===== src/rtl/pipelined_adder_pkg.sv =====
// Shared helpers for pipelined_adder: chunk-width computation and parameter legality.
package pipelined_adder_pkg;

  localparam int DEFAULT_WIDTH  = 16;
  localparam int DEFAULT_STAGES = 4;

  function automatic int chunk_width(input int width, input int stages);
    return (stages > 0) ? (width / stages) : width;
  endfunction

  // WIDTH must split into STAGES equal, non-empty chunks.
  function automatic bit params_ok(input int width, input int stages);
    return (stages >= 1) && (stages <= width) && ((width % stages) == 0);
  endfunction

endpackage


===== src/rtl/pipelined_adder_chunk.sv =====
// Combinational CHUNK-bit ripple-carry adder; one instance per pipeline stage.
module adder_chunk
  import pipelined_adder_pkg::*;
#(
  parameter int CHUNK = 4
) (
  input  logic [CHUNK-1:0] a,
  input  logic [CHUNK-1:0] b,
  input  logic             cin,
  output logic [CHUNK-1:0] sum,
  output logic             cout
);

  logic carry;

  always_comb begin
    carry = cin;
    sum   = '0;
    for (int i = 0; i < CHUNK; i++) begin
      sum[i] = a[i] ^ b[i] ^ carry;
      carry  = (a[i] & b[i]) | (carry & (a[i] ^ b[i]));
    end
    cout = carry;
  end

endmodule


===== src/rtl/pipelined_adder.sv =====
// Pipelined adder with STAGES chunked carry stages and valid/ready handshaking.
// Optional signed-overflow output enabled by defining PIPELINED_ADDER_OVF_EN.
module pipelined_adder
  import pipelined_adder_pkg::*;
#(
  parameter int WIDTH  = DEFAULT_WIDTH,
  parameter int STAGES = DEFAULT_STAGES
) (
  input  logic             clk,
  input  logic             rst,
  input  logic             in_valid,
  output logic             in_ready,
  input  logic [WIDTH-1:0] a,
  input  logic [WIDTH-1:0] b,
  input  logic             cin,
  output logic             out_valid,
  input  logic             out_ready,
  output logic [WIDTH-1:0] sum,
  output logic             cout
`ifdef PIPELINED_ADDER_OVF_EN
  ,
  output logic             ovf
`endif
);

  localparam int CHUNK = chunk_width(WIDTH, STAGES);

  if (!params_ok(WIDTH, STAGES)) begin : g_bad_params
    $error("pipelined_adder: WIDTH must be a multiple of STAGES and 1 <= STAGES <= WIDTH");
  end

  // Handshake: a beat transfers on any rising edge where valid && ready.
  // The whole pipe moves as one shift register: adv=1 shifts every stage
  // (bubbles included), adv=0 freezes every register. in_ready is adv itself.
  logic adv;
  assign adv      = !out_valid || out_ready;
  assign in_ready = adv;

  // Stage k holds the not-yet-added operand bits [WIDTH-1 : k*CHUNK] (skew)
  // and the sum bits already produced [k*CHUNK-1 : 0] (deskew).
  for (genvar k = 0; k < STAGES; k++) begin : stg
    localparam int REM = WIDTH - k * CHUNK;

    logic                   vld;
    logic [REM-1:0]         rem_a;
    logic [REM-1:0]         rem_b;
    logic                   carry;
    logic [CHUNK-1:0]       csum;
    logic                   cco;
    logic [(k+1)*CHUNK-1:0] res;

    adder_chunk #(.CHUNK(CHUNK)) u_chunk (
      .a    (rem_a[CHUNK-1:0]),
      .b    (rem_b[CHUNK-1:0]),
      .cin  (carry),
      .sum  (csum),
      .cout (cco)
    );

    if (k == 0) begin : g_load
      always_ff @(posedge clk or posedge rst) begin
        if (rst) begin
          vld <= 1'b0;
        end else if (adv) begin
          vld <= in_valid;
        end
      end

      always_ff @(posedge clk) begin
        if (adv && in_valid) begin
          rem_a <= a;
          rem_b <= b;
          carry <= cin;
        end
      end

      assign res = csum;
    end else begin : g_load
      logic [k*CHUNK-1:0] done_q;

      always_ff @(posedge clk or posedge rst) begin
        if (rst) begin
          vld <= 1'b0;
        end else if (adv) begin
          vld <= stg[k-1].vld;
        end
      end

      always_ff @(posedge clk) begin
        if (adv && stg[k-1].vld) begin
          rem_a  <= stg[k-1].rem_a[REM+CHUNK-1:CHUNK];
          rem_b  <= stg[k-1].rem_b[REM+CHUNK-1:CHUNK];
          carry  <= stg[k-1].cco;
          done_q <= stg[k-1].res;
        end
      end

      assign res = {csum, done_q};
    end
  end

  logic             last_vld;
  logic [WIDTH-1:0] last_res;
  logic             last_cout;
  assign last_vld  = stg[STAGES-1].vld;
  assign last_res  = stg[STAGES-1].res;
  assign last_cout = stg[STAGES-1].cco;

`ifdef PIPELINED_ADDER_OVF_EN
  // Sign bits of a and b ride along in the skewed operand chunk of the last stage.
  logic last_ovf;
  assign last_ovf = (stg[STAGES-1].rem_a[CHUNK-1] == stg[STAGES-1].rem_b[CHUNK-1]) &&
                    (stg[STAGES-1].csum[CHUNK-1] != stg[STAGES-1].rem_a[CHUNK-1]);
`endif

  always_ff @(posedge clk or posedge rst) begin
    if (rst) begin
      out_valid <= 1'b0;
      sum       <= '0;
      cout      <= 1'b0;
`ifdef PIPELINED_ADDER_OVF_EN
      ovf       <= 1'b0;
`endif
    end else if (adv) begin
      out_valid <= last_vld;
      if (last_vld) begin
        sum  <= last_res;
        cout <= last_cout;
`ifdef PIPELINED_ADDER_OVF_EN
        ovf  <= last_ovf;
`endif
      end
    end
  end

endmodule


===== config.mk =====
export PLATFORM = asap7
export DESIGN_NAME = pipelined_adder
export DESIGN_NICKNAME = d
export VERILOG_FILES = /design/src/rtl/pipelined_adder_pkg.sv /design/src/rtl/pipelined_adder_chunk.sv /design/src/rtl/pipelined_adder.sv
export SDC_FILE = /design/constraint.sdc
export NUM_CORES = 1
export LEC_CHECK = 0
export BUFFER_PORTS_ARGS = -buffer_cell BUFx2_ASAP7_75t_R
export CORE_ASPECT_RATIO = 0.6
export CORE_MARGIN = 2
export CORE_UTILIZATION = 61
export CORNER = BC
export CTS_BUF_LIST = BUFx2_ASAP7_75t_R BUFx4_ASAP7_75t_R BUFx8_ASAP7_75t_R
export CTS_CLUSTER_DIAMETER = 15
export DETAILED_ROUTE_END_ITERATION = 10
export PLACE_DENSITY = 0.83
export SYNTH_ARGS = -nofsm -noshare
export SYNTH_HDL_FRONTEND = slang
export SYNTH_SLANG_ARGS = --single-unit

===== constraint.sdc =====
# times in ps, capacitances in fF
create_clock -name clk -period 220 [get_ports clk]
set_input_delay 11 -clock clk [delete_from_list [all_inputs] [get_ports clk]]
set_output_delay 11 -clock clk [all_outputs]
set_load 1 [all_outputs]

# After elaboration in Yosys (flattened, before gate mapping)
# Index checks and enable logic that the tools add are counted.
classes:
  bitwise_logic: 80
  n_reduce_logical: 7
ops:
  columns: ["operator", "count"]
  rows:
  - ["$and 1x1->1", 32]
  - ["$xor 1x1->1", 32]
  - ["$or 1x1->1", 16]
  - ["$logic_and 1x1->1", 4]
  - ["$reduce_and 2->1", 1]
  - ["$logic_not 1->1", 1]
  - ["$logic_or 1x1->1", 1]
totals:
  regBits: 130
  input_bits: 37

# Depth between registers and ports, before layout
# Gate-level depths: netlist of run 1.
depth:
  depth_word: 9
  depth_mapped: 9
  depth_no_buf: 9

# Cells and area by module
# A second synthesis of run 1 with hierarchy kept.
unflattened:
  cells_unflattened: 549
  area_unflattened_um2: 79.038
modules_own_cells:
  columns: ["mod", "instances", "cells_each", "area_per_inst_um2", "seq_area_each_um2"]
  rows:
  - ["pipelined_adder", 1, 501, 73.439, 39.833]
  - ["adder_chunk", 4, 12, 1.400, 0.000]

# Worst setup path after synthesis of run 1
# OpenSTA, ideal clock, no wires.
synth_timing:
  path_type: "register to register"
  start: "reg stg[0].rem_b[0]"
  end: "reg stg[1].g_load.done_q[3]"
  setup_ps: 15.0
  arrival_ps: 178.9
  path_slack_ps: 26.2
  path_stages_with_launch: 10
  period_less_slack_ps: 193.8
  cell_sequence: "DFFHQNx1 INVx1 FAx1 INVx1 FAx1 INVx1 FAx1 INVx1 FAx1 AOI21x1"
synth_via:
  elab_chain_cells: 8
  word_cells_on_any_way: 9
synth_rtl:
  columns: ["element", "line_no", "rtl"]
  rows:
  - ["start, declared", "pipelined_adder.sv:46", "logic [REM-1:0] rem_b;"]
  - ["start signal, assigned", "pipelined_adder.sv:72", "rem_b <= b;"]
  - ["$xor 1x1->1", "pipelined_adder_chunk.sv:21", "carry = (a[i] & b[i]) | (carry & (a[i] ^ b[i]));"]
  - ["$and 1x1->1", "pipelined_adder_chunk.sv:21", null]
  - ["$or 1x1->1 (*)", "pipelined_adder_chunk.sv:21", null]
  - ["$and 1x1->1 (*)", "pipelined_adder_chunk.sv:21", null]
  - ["$or 1x1->1 (*)", "pipelined_adder_chunk.sv:21", null]
  - ["$and 1x1->1 (*)", "pipelined_adder_chunk.sv:21", null]
  - ["$or 1x1->1 (*)", "pipelined_adder_chunk.sv:21", null]
  - ["$xor 1x1->1 (*)", "pipelined_adder_chunk.sv:20", "sum[i] = a[i] ^ b[i] ^ carry;"]
  - ["end signal, assigned", "pipelined_adder.sv:94", "done_q <= stg[k-1].res;"]
  - ["end, declared", "pipelined_adder.sv:79", "logic [k*CHUNK-1:0] done_q;"]
# Mark *: on every way between the ends. The rest lies on a longest branch, timed or not.
# A chain may end at the register's enable or synchronous reset.

# Worst setup path in the final report of run 1
layout_timing:
  start: "reg stg[3].rem_b[0]"
  end: "reg sum[15]"
layout_via:
  elab_chain_cells: 8
  word_cells_on_any_way: 9
layout_rtl:
  columns: ["element", "line_no", "rtl"]
  rows:
  - ["start, declared", "pipelined_adder.sv:46", null]
  - ["start signal, assigned", "pipelined_adder.sv:92", "rem_b <= stg[k-1].rem_b[REM+CHUNK-1:CHUNK];"]
  - ["$xor 1x1->1", "pipelined_adder_chunk.sv:21", null]
  - ["$and 1x1->1", "pipelined_adder_chunk.sv:21", null]
  - ["$or 1x1->1 (*)", "pipelined_adder_chunk.sv:21", null]
  - ["$and 1x1->1 (*)", "pipelined_adder_chunk.sv:21", null]
  - ["$or 1x1->1 (*)", "pipelined_adder_chunk.sv:21", null]
  - ["$and 1x1->1 (*)", "pipelined_adder_chunk.sv:21", null]
  - ["$or 1x1->1 (*)", "pipelined_adder_chunk.sv:21", null]
  - ["$xor 1x1->1 (*)", "pipelined_adder_chunk.sv:20", null]
  - ["end signal, assigned", "pipelined_adder.sv:127", "sum <= last_res;"]
  - ["end, declared", "pipelined_adder.sv:18", "output logic [WIDTH-1:0] sum,"]
# Marks and branches as above.

==> summary.md, run 1 <==
| Metric | Value |
|---|---|
| Cells after Synth | around 520 |
| Post-Synthesis Cell Area | between 70 and 80 µm² |
| Primary FF master, synth | DFFHQNx1 |
| DP Cell Count | about 630 |
| Share of cells above drive strength 1 | between 40% and 50% |
| # DRC | 0 |
| Worst Setup Path Type | flop to flop |
| Lkg Pwr | between 50 and 60 nW |
| Starting Density | between 60% and 70% |
| TritonCTS Sinks | between 100 and 150 |
| Largest fanout on the critical path | 2 |
| Crit start category | flop |
| Reg2reg setup slack | 13 ps |
| Routed M3 length | approximately 660 µm |
| Most common library cells after synthesis | DFFHQNx1 (108), AOI21x1 (94), OA21x2 (94), INVx1 (68), AO21x1 (34) |
| Peak Freq | ~4.8 GHz |
| Worst-case hold path end point | stg[0].rem_b[15] |
| Die Footprint | ~240 µm² |
| Crit end category | flop |
| Count leader, synth | DFFHQNx1 |
| Fin cells | slightly below 800 |
| Hold Path Class | input port to flop |
| WHS Path Cells | 5 |
| Synth Area per Inst | 0.150 µm² |
| Top layer in use | M5 |
| Vias in the first global route | around 4800 |
| H-tree depth | 4 |
| Reg2Reg Depth | 9 |
| Detailed placement HPWL | a little under 900 µm |
| Detailed Route WL | ~1.4 mm |
| Die H | around 13 µm |
| Status | finished clean |
| Vias | approximately 5100 |
| Antenna-violating nets left | 0 |
| Layout Nets | around 760 |
| Routed wl M4 | approximately 110 µm |
| Reg clk slew, reported paths | roughly 12 ps |
| End of the worst register-to-register path | sum[15] |
| Max-slew violations | 0 |
| Area contributors post-synth | DFFHQNx1 (41%), AOI21x1 (14%), OA21x2 (12%) |
| Yosys warns | 1 |
| Seq/Total Area, Yosys | 51.6% |
| Period utilization | around 94% |
| Die X | about 19 µm |
| Gp weighted congestion | ~0.56 |
| Avg WL per Cell | about 1.7 µm |
| Core ar. | roughly 120 µm² |
| Cell variety after synth | 18 |
| Clock root cell | BUFx4 |
| HP Start | b[15] |
| Ant diodes | 0 |
| # IOs | between 50 and 60 |
| Worst Hold Slack | around 2.2 ps |
| Crit Reg-Reg Startpoint | stg[3].rem_b[0] |
| Synth area leader | DFFHQNx1 |
| Synth top area share | roughly two fifths |
| Row cnt | 31 |
| Final setup fails | 0 |
| CTS tree | built |
| Area Overhead vs Synth | 22.0% |
| Final Hold Fails | 0 |
| Largest net degree at the start of global routing | 40 |
| Yosys reg bits | 130 |
| Pwr dens | ~46000 nW/µm² |
| Maximum root-to-sink buffer count | 2 |
| Port bufs | 55 |
| Total track usage | 7.31% |
| RSZ-0062 raised after global routing | false |
| First-pass GRT wire length | roughly 2.3 mm |
| Vias per std cell | 6.48 |
| Setup TNS | 0 ps |
| Max Cap Viol | 0 |
| Tmin final | approximately 210 ps |
| Post-DP Area | between 80 and 90 µm² |
| M2 WL | 541 µm |
| Num CTS Buffers | 17 |
| Asr flop ratio synth | between 10% and 20% |
| Clk Latency, worst-skew pair | between 50 and 60 ps |
| Skew final | about 3.7 ps |
| Overflow after GRT | 0 |
| Peak VDD IR | between 10000 and 15000 µV |
| Rel. slew slack | a little under three fifths |
| Pre-antenna DRT Iters | 4 |
| Worst slew pin tran | between 100 and 150 ps |
| Starting DRT DRC Count | 150 |
| Design Area, Final | 94.2 µm² |
| Critical Path RT | between 200 and 300 ps |
| Number of fill cells | ~540 |
| Critical Path AT | around 250 ps |
critical path, cell delays in order, from the launching register on:
cell and delay (ps):
DFFHQNx1 40, INVx1 12, FAx1 20, INVx1 13, FAx1 17, INVx1 12, FAx1 17, INVx1 12
FAx1 36, AOI21x1 11
registers in the layout, summed over array words and instances (netlist names):
| name | cells |
|---|---|
| stg.rem_b | 40 |
| cout | 1 |
| last_vld | 1 |
| sum | 16 |
| stg.g_load.done_q | 24 |
| out_valid | 1 |
| stg.rem_a | 40 |
| stg.vld | 3 |
| stg.carry | 4 |
metrics by stage:
step	total power [mW]	utilization (%)	worst slack, ps
5_1_grt	4.43	77.8	3.80
3_5_place_dp	3.44	67.1	18.3
6_report	4.29	77.8	13.1
4_1_cts	4.29	77.1	12.8
2_1_floorplan	3.29	-	26.2
3_3_place_gp	3.41	67.1	23.2
cells by family after synthesis:
logic type / count (synthesis) / share of synthesized area, %
other: 1 / 0.0566
and+or+nand+nor: 42 / 5.13
adders and majority gates: 16 / 4.23
DFF: 130 / 51.6
AOI/OAI and AO/OA: 222 / 30.5
buffers and inverters: 105 / 8.53
worst max-delay path by stage:
stage                     cells after the start       startpoint                      end  slack, ps
final                                         9  stg[3].rem_b[0]                  sum[15]         13
after global routing                          9  stg[3].rem_b[0]                  sum[15]          4
after CTS                                     9  stg[3].rem_b[0]                  sum[15]         13
after detailed placement                      9  stg[0].rem_b[0]  stg[1].g_load.done_q[3]         18
after global placement                        9  stg[3].rem_b[0]                  sum[15]         23
after floorplan                               9  stg[0].rem_b[0]  stg[1].g_load.done_q[3]         26
per-layer routing:
metal  vias up  GRT usage (%)
M1        1998              -
M2        2794           16.6
M3         212           13.8
M4          46           3.21
M5           0           2.09
M6           0              0
M7           -              0
repair_timing:
item	in CTS	in global routing
hold buffers	107	12
resized for setup	0	0
hold endpoints to repair	61	12
setup buffers	0	0
cell type report:
class                   count  area [µm²]  area share [%]
clock buffers              21        3.50            3.71
tie cells                  22       0.962            1.02
clock inverters            11       0.758           0.805
well taps                  62        1.81            1.92
repair buffers            184        13.6            14.4
flip-flops and latches    130        39.8            42.3
inverters                  69        3.03            3.22
multi-input cells         280        30.8            32.7
where the power goes:
group	switching, mW	total [mW]	internal [mW]
combinational	0.850	1.64	0.787
sequential	0.293	1.88	1.59
clock	0.349	0.777	0.428
total	1.49	4.29	2.80
layout by cell type (no fill, tap or decap):
cell         netlist  routed
BUFx2             20     175
DFFHQNx1         108     108
OA21x2            94      94
AOI21x1           94      94
INVx1             68      68
AO21x1            34      34
NOR2x1            33      33
DFFASRHQNx1       22      22
TIEHIx1            1      22
BUFx8              0      19
FAx1              16      16
BUFx3              8      10
INVx3              0       6
INVx2              1       5
NOR2x2             4       4
NAND2x1            2       2
AND2x2             2       2
AND2x4             1       1
BUFx4              0       1
INVx4              0       1
No activity file was read; power rests on OpenSTA's default activity.
==> run 2, diff against run 1 <==
Settings changed: BUFFER_PORTS_ARGS -buffer_cell BUFx2_ASAP7_75t_R to not set, CORE_UTILIZATION 61 to 65, DONT_BUFFER_PORTS set to 1, PLACE_DENSITY 0.83 to 0.84.
==> run 2 against run 1 <==
The run now ends with negative setup slack unresolved. Combinational power about the same. Via count increased by 1.6%. Final area decreased by 1.7%. Highest routed layer unchanged.
==> summary.md, run 2 (same netlist as run 1, synthesis figures left out) <==
| Metric | Value |
|---|---|
| Final WS setup | -1.59 ps (-14.7 ps) |
| Lkg Pwr | 50.9 nW (-2.4%) |
| First-pass GRT wire length | 2.33 mm (+1.9%) |
| Max-slew violations | 0 (unchanged) |
| Rel. slew slack | 65.1% (+9.0 points) |
| Crit end category | flop |
| Largest regs | stg.rem_a (40), stg.rem_b (40), stg.g_load.done_q (24) |
| Overflow after GRT | 0 (unchanged) |
| Core ar. | 113 µm² (-6.5%) |
| Detailed placement HPWL | 865 µm (-2.2%) |
| Avg WL per Cell | 1.99 µm (+14%) |
| Detailed Route WL | 1.51 mm (+11%) |
| Total track usage | 7.99% (+0.68 points) |
| Vias | 5129 (+1.6%) |
| Final setup fails | 1 (+1) |
| Gp weighted congestion | 0.560 (-0.80%) |
| Port bufs | 0 (-100%) |
| Final Hold Fails | 0 (unchanged) |
| Largest net degree at the start of global routing | 39 (-2.5%) |
| Critical Path RT | 264 ps (+3 ps) |
| Worst Setup Path Type | flop to flop |
| Share of cells above drive strength 1 | 42.7% (-1.7 points) |
| Tmin final | 222 ps (+14.7 ps) |
| Peak Freq | 4.51 GHz (-6.6%) |
| Vias in the first global route | 4802 (-0.54%) |
| Crit start category | flop |
| Max Cap Viol | 0 (unchanged) |
| Largest fanout on the critical path | 2 (unchanged) |
| Hold Path Class | input port to asynchronous set/reset pin |
| Ant diodes | 0 (unchanged) |
| Starting Density | 68.2% (+4.4 points) |
| # DRC | 0 (unchanged) |
| Core Util, Final | 81.8% (+4.0 points) |
| Commonest non-fill, non-tap cells in the layout | BUFx2 (154), DFFHQNx1 (108), OA21x2 (94), AOI21x1 (94), INVx1 (68) |
| CTS tree | built |
| H-tree depth | 4 (unchanged) |
| Skew final | 4.77 ps (+1.05 ps) |
| Pwr dens | 46200 nW/µm² (+1.3%) |
| Die Footprint | 225 µm² (-4.5%) |
| Worst slew pin tran | 112 ps (-28.9 ps) |
| Num CTS Buffers | 17 (unchanged) |
| Die X | 18.1 µm (-2.5%) |
| Period utilization | 101% (+6.7 points) |
| Area Overhead vs Synth | 20.0% |
| Clock root cell | BUFx4 |
| Layout Nets | 736 (-2.8%) |
| Post-CTS Setup Bufs | 0 (unchanged) |
| Critical Path AT | 265 ps (+17 ps) |
| Worst Hold Slack | 1.72 ps (-0.446 ps) |
| # IOs | 56 (unchanged) |
| Pre-antenna DRT Iters | 4 (unchanged) |
| Starting DRT DRC Count | 125 (-17%) |
| TritonCTS Sinks | 130 (unchanged) |
| Pwr Total | 4.28 mW (-0.35%) |
| Peak VDD IR | 12300 µV (+2.8%) |
| Status | complete, but fails checks |
| Most common cell after layout, fill and taps aside | BUFx2 |
| Vias per std cell | 6.78 (+4.7%) |
| Clk Latency, worst-skew pair | 58 ps (about the same) |
| Die H | 12.4 µm (-2.1%) |
| Maximum root-to-sink buffer count | 2 (unchanged) |
| Antenna-violating nets left | 0 (unchanged) |
| Violated checks | negative setup slack |
| Row cnt | 30 (-3.2%) |
| Reg clk slew, reported paths | 13 ps (about the same) |
## run 2: cell types whose count changed in the layout (fill, tap and decap cells not counted)
cell / change
BUFx3: -1
INVx2: -1
INVx3: -2
INVx4: +1
INVx5: +3
INVx6: +1
BUFx6f: +1
BUFx8: -2
BUFx2: -21
## run 2: worst max-delay path, cell delays in order, from the launching register on
cell      delay, ps
DFFHQNx1         41
INVx1            13
FAx1             18
INVx1            12
FAx1             17
INVx1            13
FAx1             18
INVx1            13
FAx1             46
AOI21x1          15
## run 2: worst paths after layout
check	from	to	slack, ps	depth (start not counted)
setup / recovery	stg[0].rem_b[0]	stg[1].g_load.done_q[3]	-2	9
hold / removal	rst	sum[8]	2	5
setup reg to reg	stg[0].rem_b[0]	stg[1].g_load.done_q[3]	-2	9
hold reg to reg	stg[1].rem_b[10]	stg[2].rem_b[6]	33	1
max in group asynchronous	rst	stg[1].vld	195	5
min in group clk	a[0]	stg[0].rem_a[0]	2	5
## run 2: metal layers
layer / track usage [%] / up-vias / routed length (µm) / part of all wire (%)
M6: 0 / 0 / 0 / 0
M1: - / 1957 / - / -
M2: 17.7 / 2815 / 528 / 35
M7: 0 / - / 0 / 0
M5: 2.79 / 0 / 56 / 3.7
M4: 2.99 / 54 / 137 / 9.1
M3: 15.6 / 303 / 782 / 52
## run 2: repair_timing
action / in CTS / in global routing
hold buffers: 122 / 31
endpoints found under the hold margin: 68 / 15
gates resized for setup: 0 / 0
## run 2: area by class of cell
type | count | area (µm²)
clock buffer | 19 | 3.15
tie | 22 | 0.962
inverter | 69 | 3.03
tap | 60 | 1.75
sequential | 130 | 39.8
clock inverter | 13 | 1.06
timing repair buffer | 163 | 12.1
multi-input combinational | 280 | 30.8
fill | 458 | 20.6
## run 2: where the power goes
group | total (mW) | internal (mW) | switching [mW]
combinational | 1.62 | 0.755 | 0.864
clock | 0.778 | 0.399 | 0.379
sequential | 1.88 | 1.58 | 0.296
## run 2: per-stage QoR
step                      worst slack [ps]  cells  TNS, ps  cell area [µm²]
final                                -1.59    756    -1.59             92.6
after global routing                 -7.83    756    -7.83             92.6
after CTS                             15.9    725        0             90.4
after detailed placement              20.1    571        0             77.3
after global placement                22.8    571        0             77.3
after floorplan                       26.2    537        0             78.1
==> run 3, diff against run 2 <==
==> constraint.sdc (replaced) <==
# times in ps, capacitances in fF
create_clock -name clk -period 220 [get_ports clk]
set_input_delay 11 -clock clk [delete_from_list [all_inputs] [get_ports clk]]
set_output_delay 11 -clock clk [all_outputs]
set_load 5 [all_outputs]
==> run 3 against run 2 <==
The flow now finishes without violations. First-iteration DRC count down 7.2%. Critical path depth unchanged. Cell count up 0.26%. Wire length down 1.2%. Largest cell class unchanged.
==> summary.md, run 3 (same netlist as run 1, synthesis figures left out) <==
| Metric | Value |
|---|---|
| Antenna-violating nets left | 0 (unchanged) |
| CP Launch Point | stg[3].rem_b[0] |
| CP peak stage delay | 39 ps (-6 ps) |
| Core ar. | 113 µm² (unchanged) |
| Worst slew pin tran | 106 ps (-5.34 ps) |
| Fin cells | 758 (+0.26%) |
| Share of cells above drive strength 1 | 42.8% (+0.16 points) |
| Starting DRT DRC Count | 116 (-7.2%) |
| Crit Reg-Reg Startpoint | stg[3].rem_b[0] |
| Area Overhead vs Synth | 20.1% |
| Layout Nets | 738 (+0.27%) |
| Row cnt | 30 (unchanged) |
| Vias in the first global route | 4814 (+0.25%) |
| Ant diodes | 0 (unchanged) |
| Routed M3 length | 761 µm (-2.7%) |
| Starting Density | 68.2% (unchanged) |
| Final setup fails | 0 (-1) |
| Pwr dens | 46800 nW/µm² (+1.3%) |
| Lkg Pwr | 51.0 nW (+0.13%) |
| Total track usage | 8.09% (+0.099 points) |
| Clock root cell | BUFx4 |
| Detailed Route WL | 1.49 mm (-1.2%) |
| Vias per std cell | 6.80 (+0.18%) |
| Overflow after GRT | 0 (unchanged) |
| Sequential Area | 39.8 µm² (unchanged) |
| Largest fanout on the critical path | 2 (unchanged) |
| Pwr Total | 4.34 mW (+1.4%) |
| Worst Setup Path Type | flop to flop |
| Multi-input logic area | 30.8 µm² (unchanged) |
| Critical Path RT | 261 ps (-2 ps) |
| Number of fill cells | 430 (-6.1%) |
| Max Cap Viol | 0 (unchanged) |
| Peak VDD IR | 12000 µV (-2.6%) |
| Commonest non-fill, non-tap cells in the layout | BUFx2 (156), DFFHQNx1 (108), OA21x2 (94), AOI21x1 (94), INVx1 (68) |
| Pint | 2.75 mW (+0.39%) |
| Largest regs | stg.rem_a (40), stg.rem_b (40), stg.g_load.done_q (24) |
| Period utilization | 95.4% (-5.4 points) |
| Most common cell after layout, fill and taps aside | BUFx2 |
| Crit start category | flop |
| Setup TNS | 0 ps (+1.59 ps) |
| M2 WL | 528 µm (unchanged) |
| First-pass GRT wire length | 2.35 mm (+1.0%) |
| # IOs | 56 (unchanged) |
| Worst Hold Slack | 1.39 ps (-0.324 ps) |
| Die Footprint | 225 µm² (unchanged) |
| Sw Ratio | 36.6% (+0.65 points) |
| Port bufs | 0 (unchanged) |
| Die X | 18.1 µm (unchanged) |
| Status | finished clean |
| Reg clk slew, reported paths | 12 ps (about the same) |
| Routed wl M4 | 139 µm (+1.5%) |
| Detailed placement HPWL | 880 µm (+1.7%) |
| Gp weighted congestion | 0.558 (-0.30%) |
| Hold Path Class | input port to asynchronous set/reset pin |
| Cell Chain, Critical Path | INVx1 > FAx1 > INVx1 > FAx1 > INVx1 > FAx1 > INVx1 > FAx1 > AOI21x1 |
| Skew final | 4.96 ps (+0.186 ps) |
| Largest net degree at the start of global routing | 39 (unchanged) |
| Critical Path AT | 251 ps (-14 ps) |
| Peak Freq | 4.77 GHz (+5.6%) |
| Power share of the combinational group | 39.0% (+1.1 points) |
| Clk Latency, worst-skew pair | 59 ps (about the same) |
| DP Cell Count | 572 (+0.18%) |
| Pre-antenna DRT Iters | 3 (-1) |
| Clk pwr share | 17.7% (-0.5 points) |
| Tmin final | 210 ps (-11.8 ps) |
| Maximum root-to-sink buffer count | 2 (unchanged) |
| Switching Power | 1.59 mW (+3.3%) |
| # DRC | 0 (unchanged) |
| Crit end category | flop |
| Num CTS Buffers | 17 (unchanged) |
| Post_cts resized | 0 (unchanged) |
| RSZ-0062 raised after global routing | false |
| Rel. slew slack | 66.8% (+1.7 points) |
| Vias | 5152 (+0.45%) |
| CTS tree | built |
| Final Hold Fails | 0 (unchanged) |
| TritonCTS Sinks | 130 (unchanged) |
| Die H | 12.4 µm (unchanged) |
| Slowest cell on the critical path | DFFHQNx1 |
| Sequential Power Share | 43.3% (-0.7 points) |
| H-tree depth | 4 (unchanged) |
| Max-slew violations | 0 (unchanged) |
| Avg WL per Cell | 1.96 µm (-1.5%) |
-- run 3: final cells by class --
type                    count  share of cell area, %
repair buffers            165                   13.2
well taps                  60                   1.89
inverters                  69                   3.27
clock inverters            11                  0.849
flip-flops and latches    130                   42.9
multi-input cells         280                   33.2
clock buffers              21                   3.66
tie cells                  22                   1.04
-- run 3: worst max-delay path, delay by kind of cell, from the launching register on --
| family | cells | cell delay (ps) |
|---|---|---|
| AOI/OAI and AO/OA | 1 | 11 |
| DFF | 1 | 39 |
| adders and majority gates | 4 | 93 |
| buffers and inverters | 4 | 50 |
-- run 3: worst paths after layout --
| kind | end | slack, ps | cells after the start |
|---|---|---|---|
| setup reg to reg | sum[15] | 10 | 9 |
| hold reg to reg | sum[10] | 33 | 1 |
| hold / removal | sum[9] | 1 | 5 |
| setup / recovery | sum[15] | 10 | 9 |
| max in group asynchronous | stg[0].vld | 196 | 5 |
| min in group clk | stg[0].rem_a[2] | 2 | 5 |
-- run 3: power groups by stage --
stage          combinational, mW  sequential [mW]  clock [mW]
2_1_floorplan               1.52             1.86           0
6_report                    1.69             1.88       0.768
3_3_place_gp                1.53             1.90           0
5_1_grt                     1.77             1.90       0.801
3_5_place_dp                1.55             1.90           0
4_1_cts                     1.67             1.88       0.766
-- run 3: per-stage QoR --
step / utilization [%] / area (µm²) / worst slack [ps]
after floorplan: - / 78.1 / 26.2
after global placement: 68.3 / 77.4 / 23.3
after detailed placement: 68.3 / 77.4 / 13.3
after CTS: 79.9 / 90.5 / 10.1
after global routing: 81.9 / 92.8 / 2.84
final: 81.9 / 92.8 / 10.2
-- run 3: repair_timing --
action | CTS | global route
hold endpoints to repair | 70 | 19
hold buffers | 123 | 31
setup endpoints to repair | 0 | 0
setup buffers | 0 | 0
-- run 3: routing by layer --
metal | global-route usage [%] | share of wire, % | vias up
M7 | 0 | 0 | -
M6 | 0 | 0 | 0
M5 | 3.16 | 3.9 | 0
M4 | 2.69 | 9.3 | 57
M3 | 16.3 | 51 | 313
M2 | 17.4 | 36 | 2822
M1 | - | - | 1960
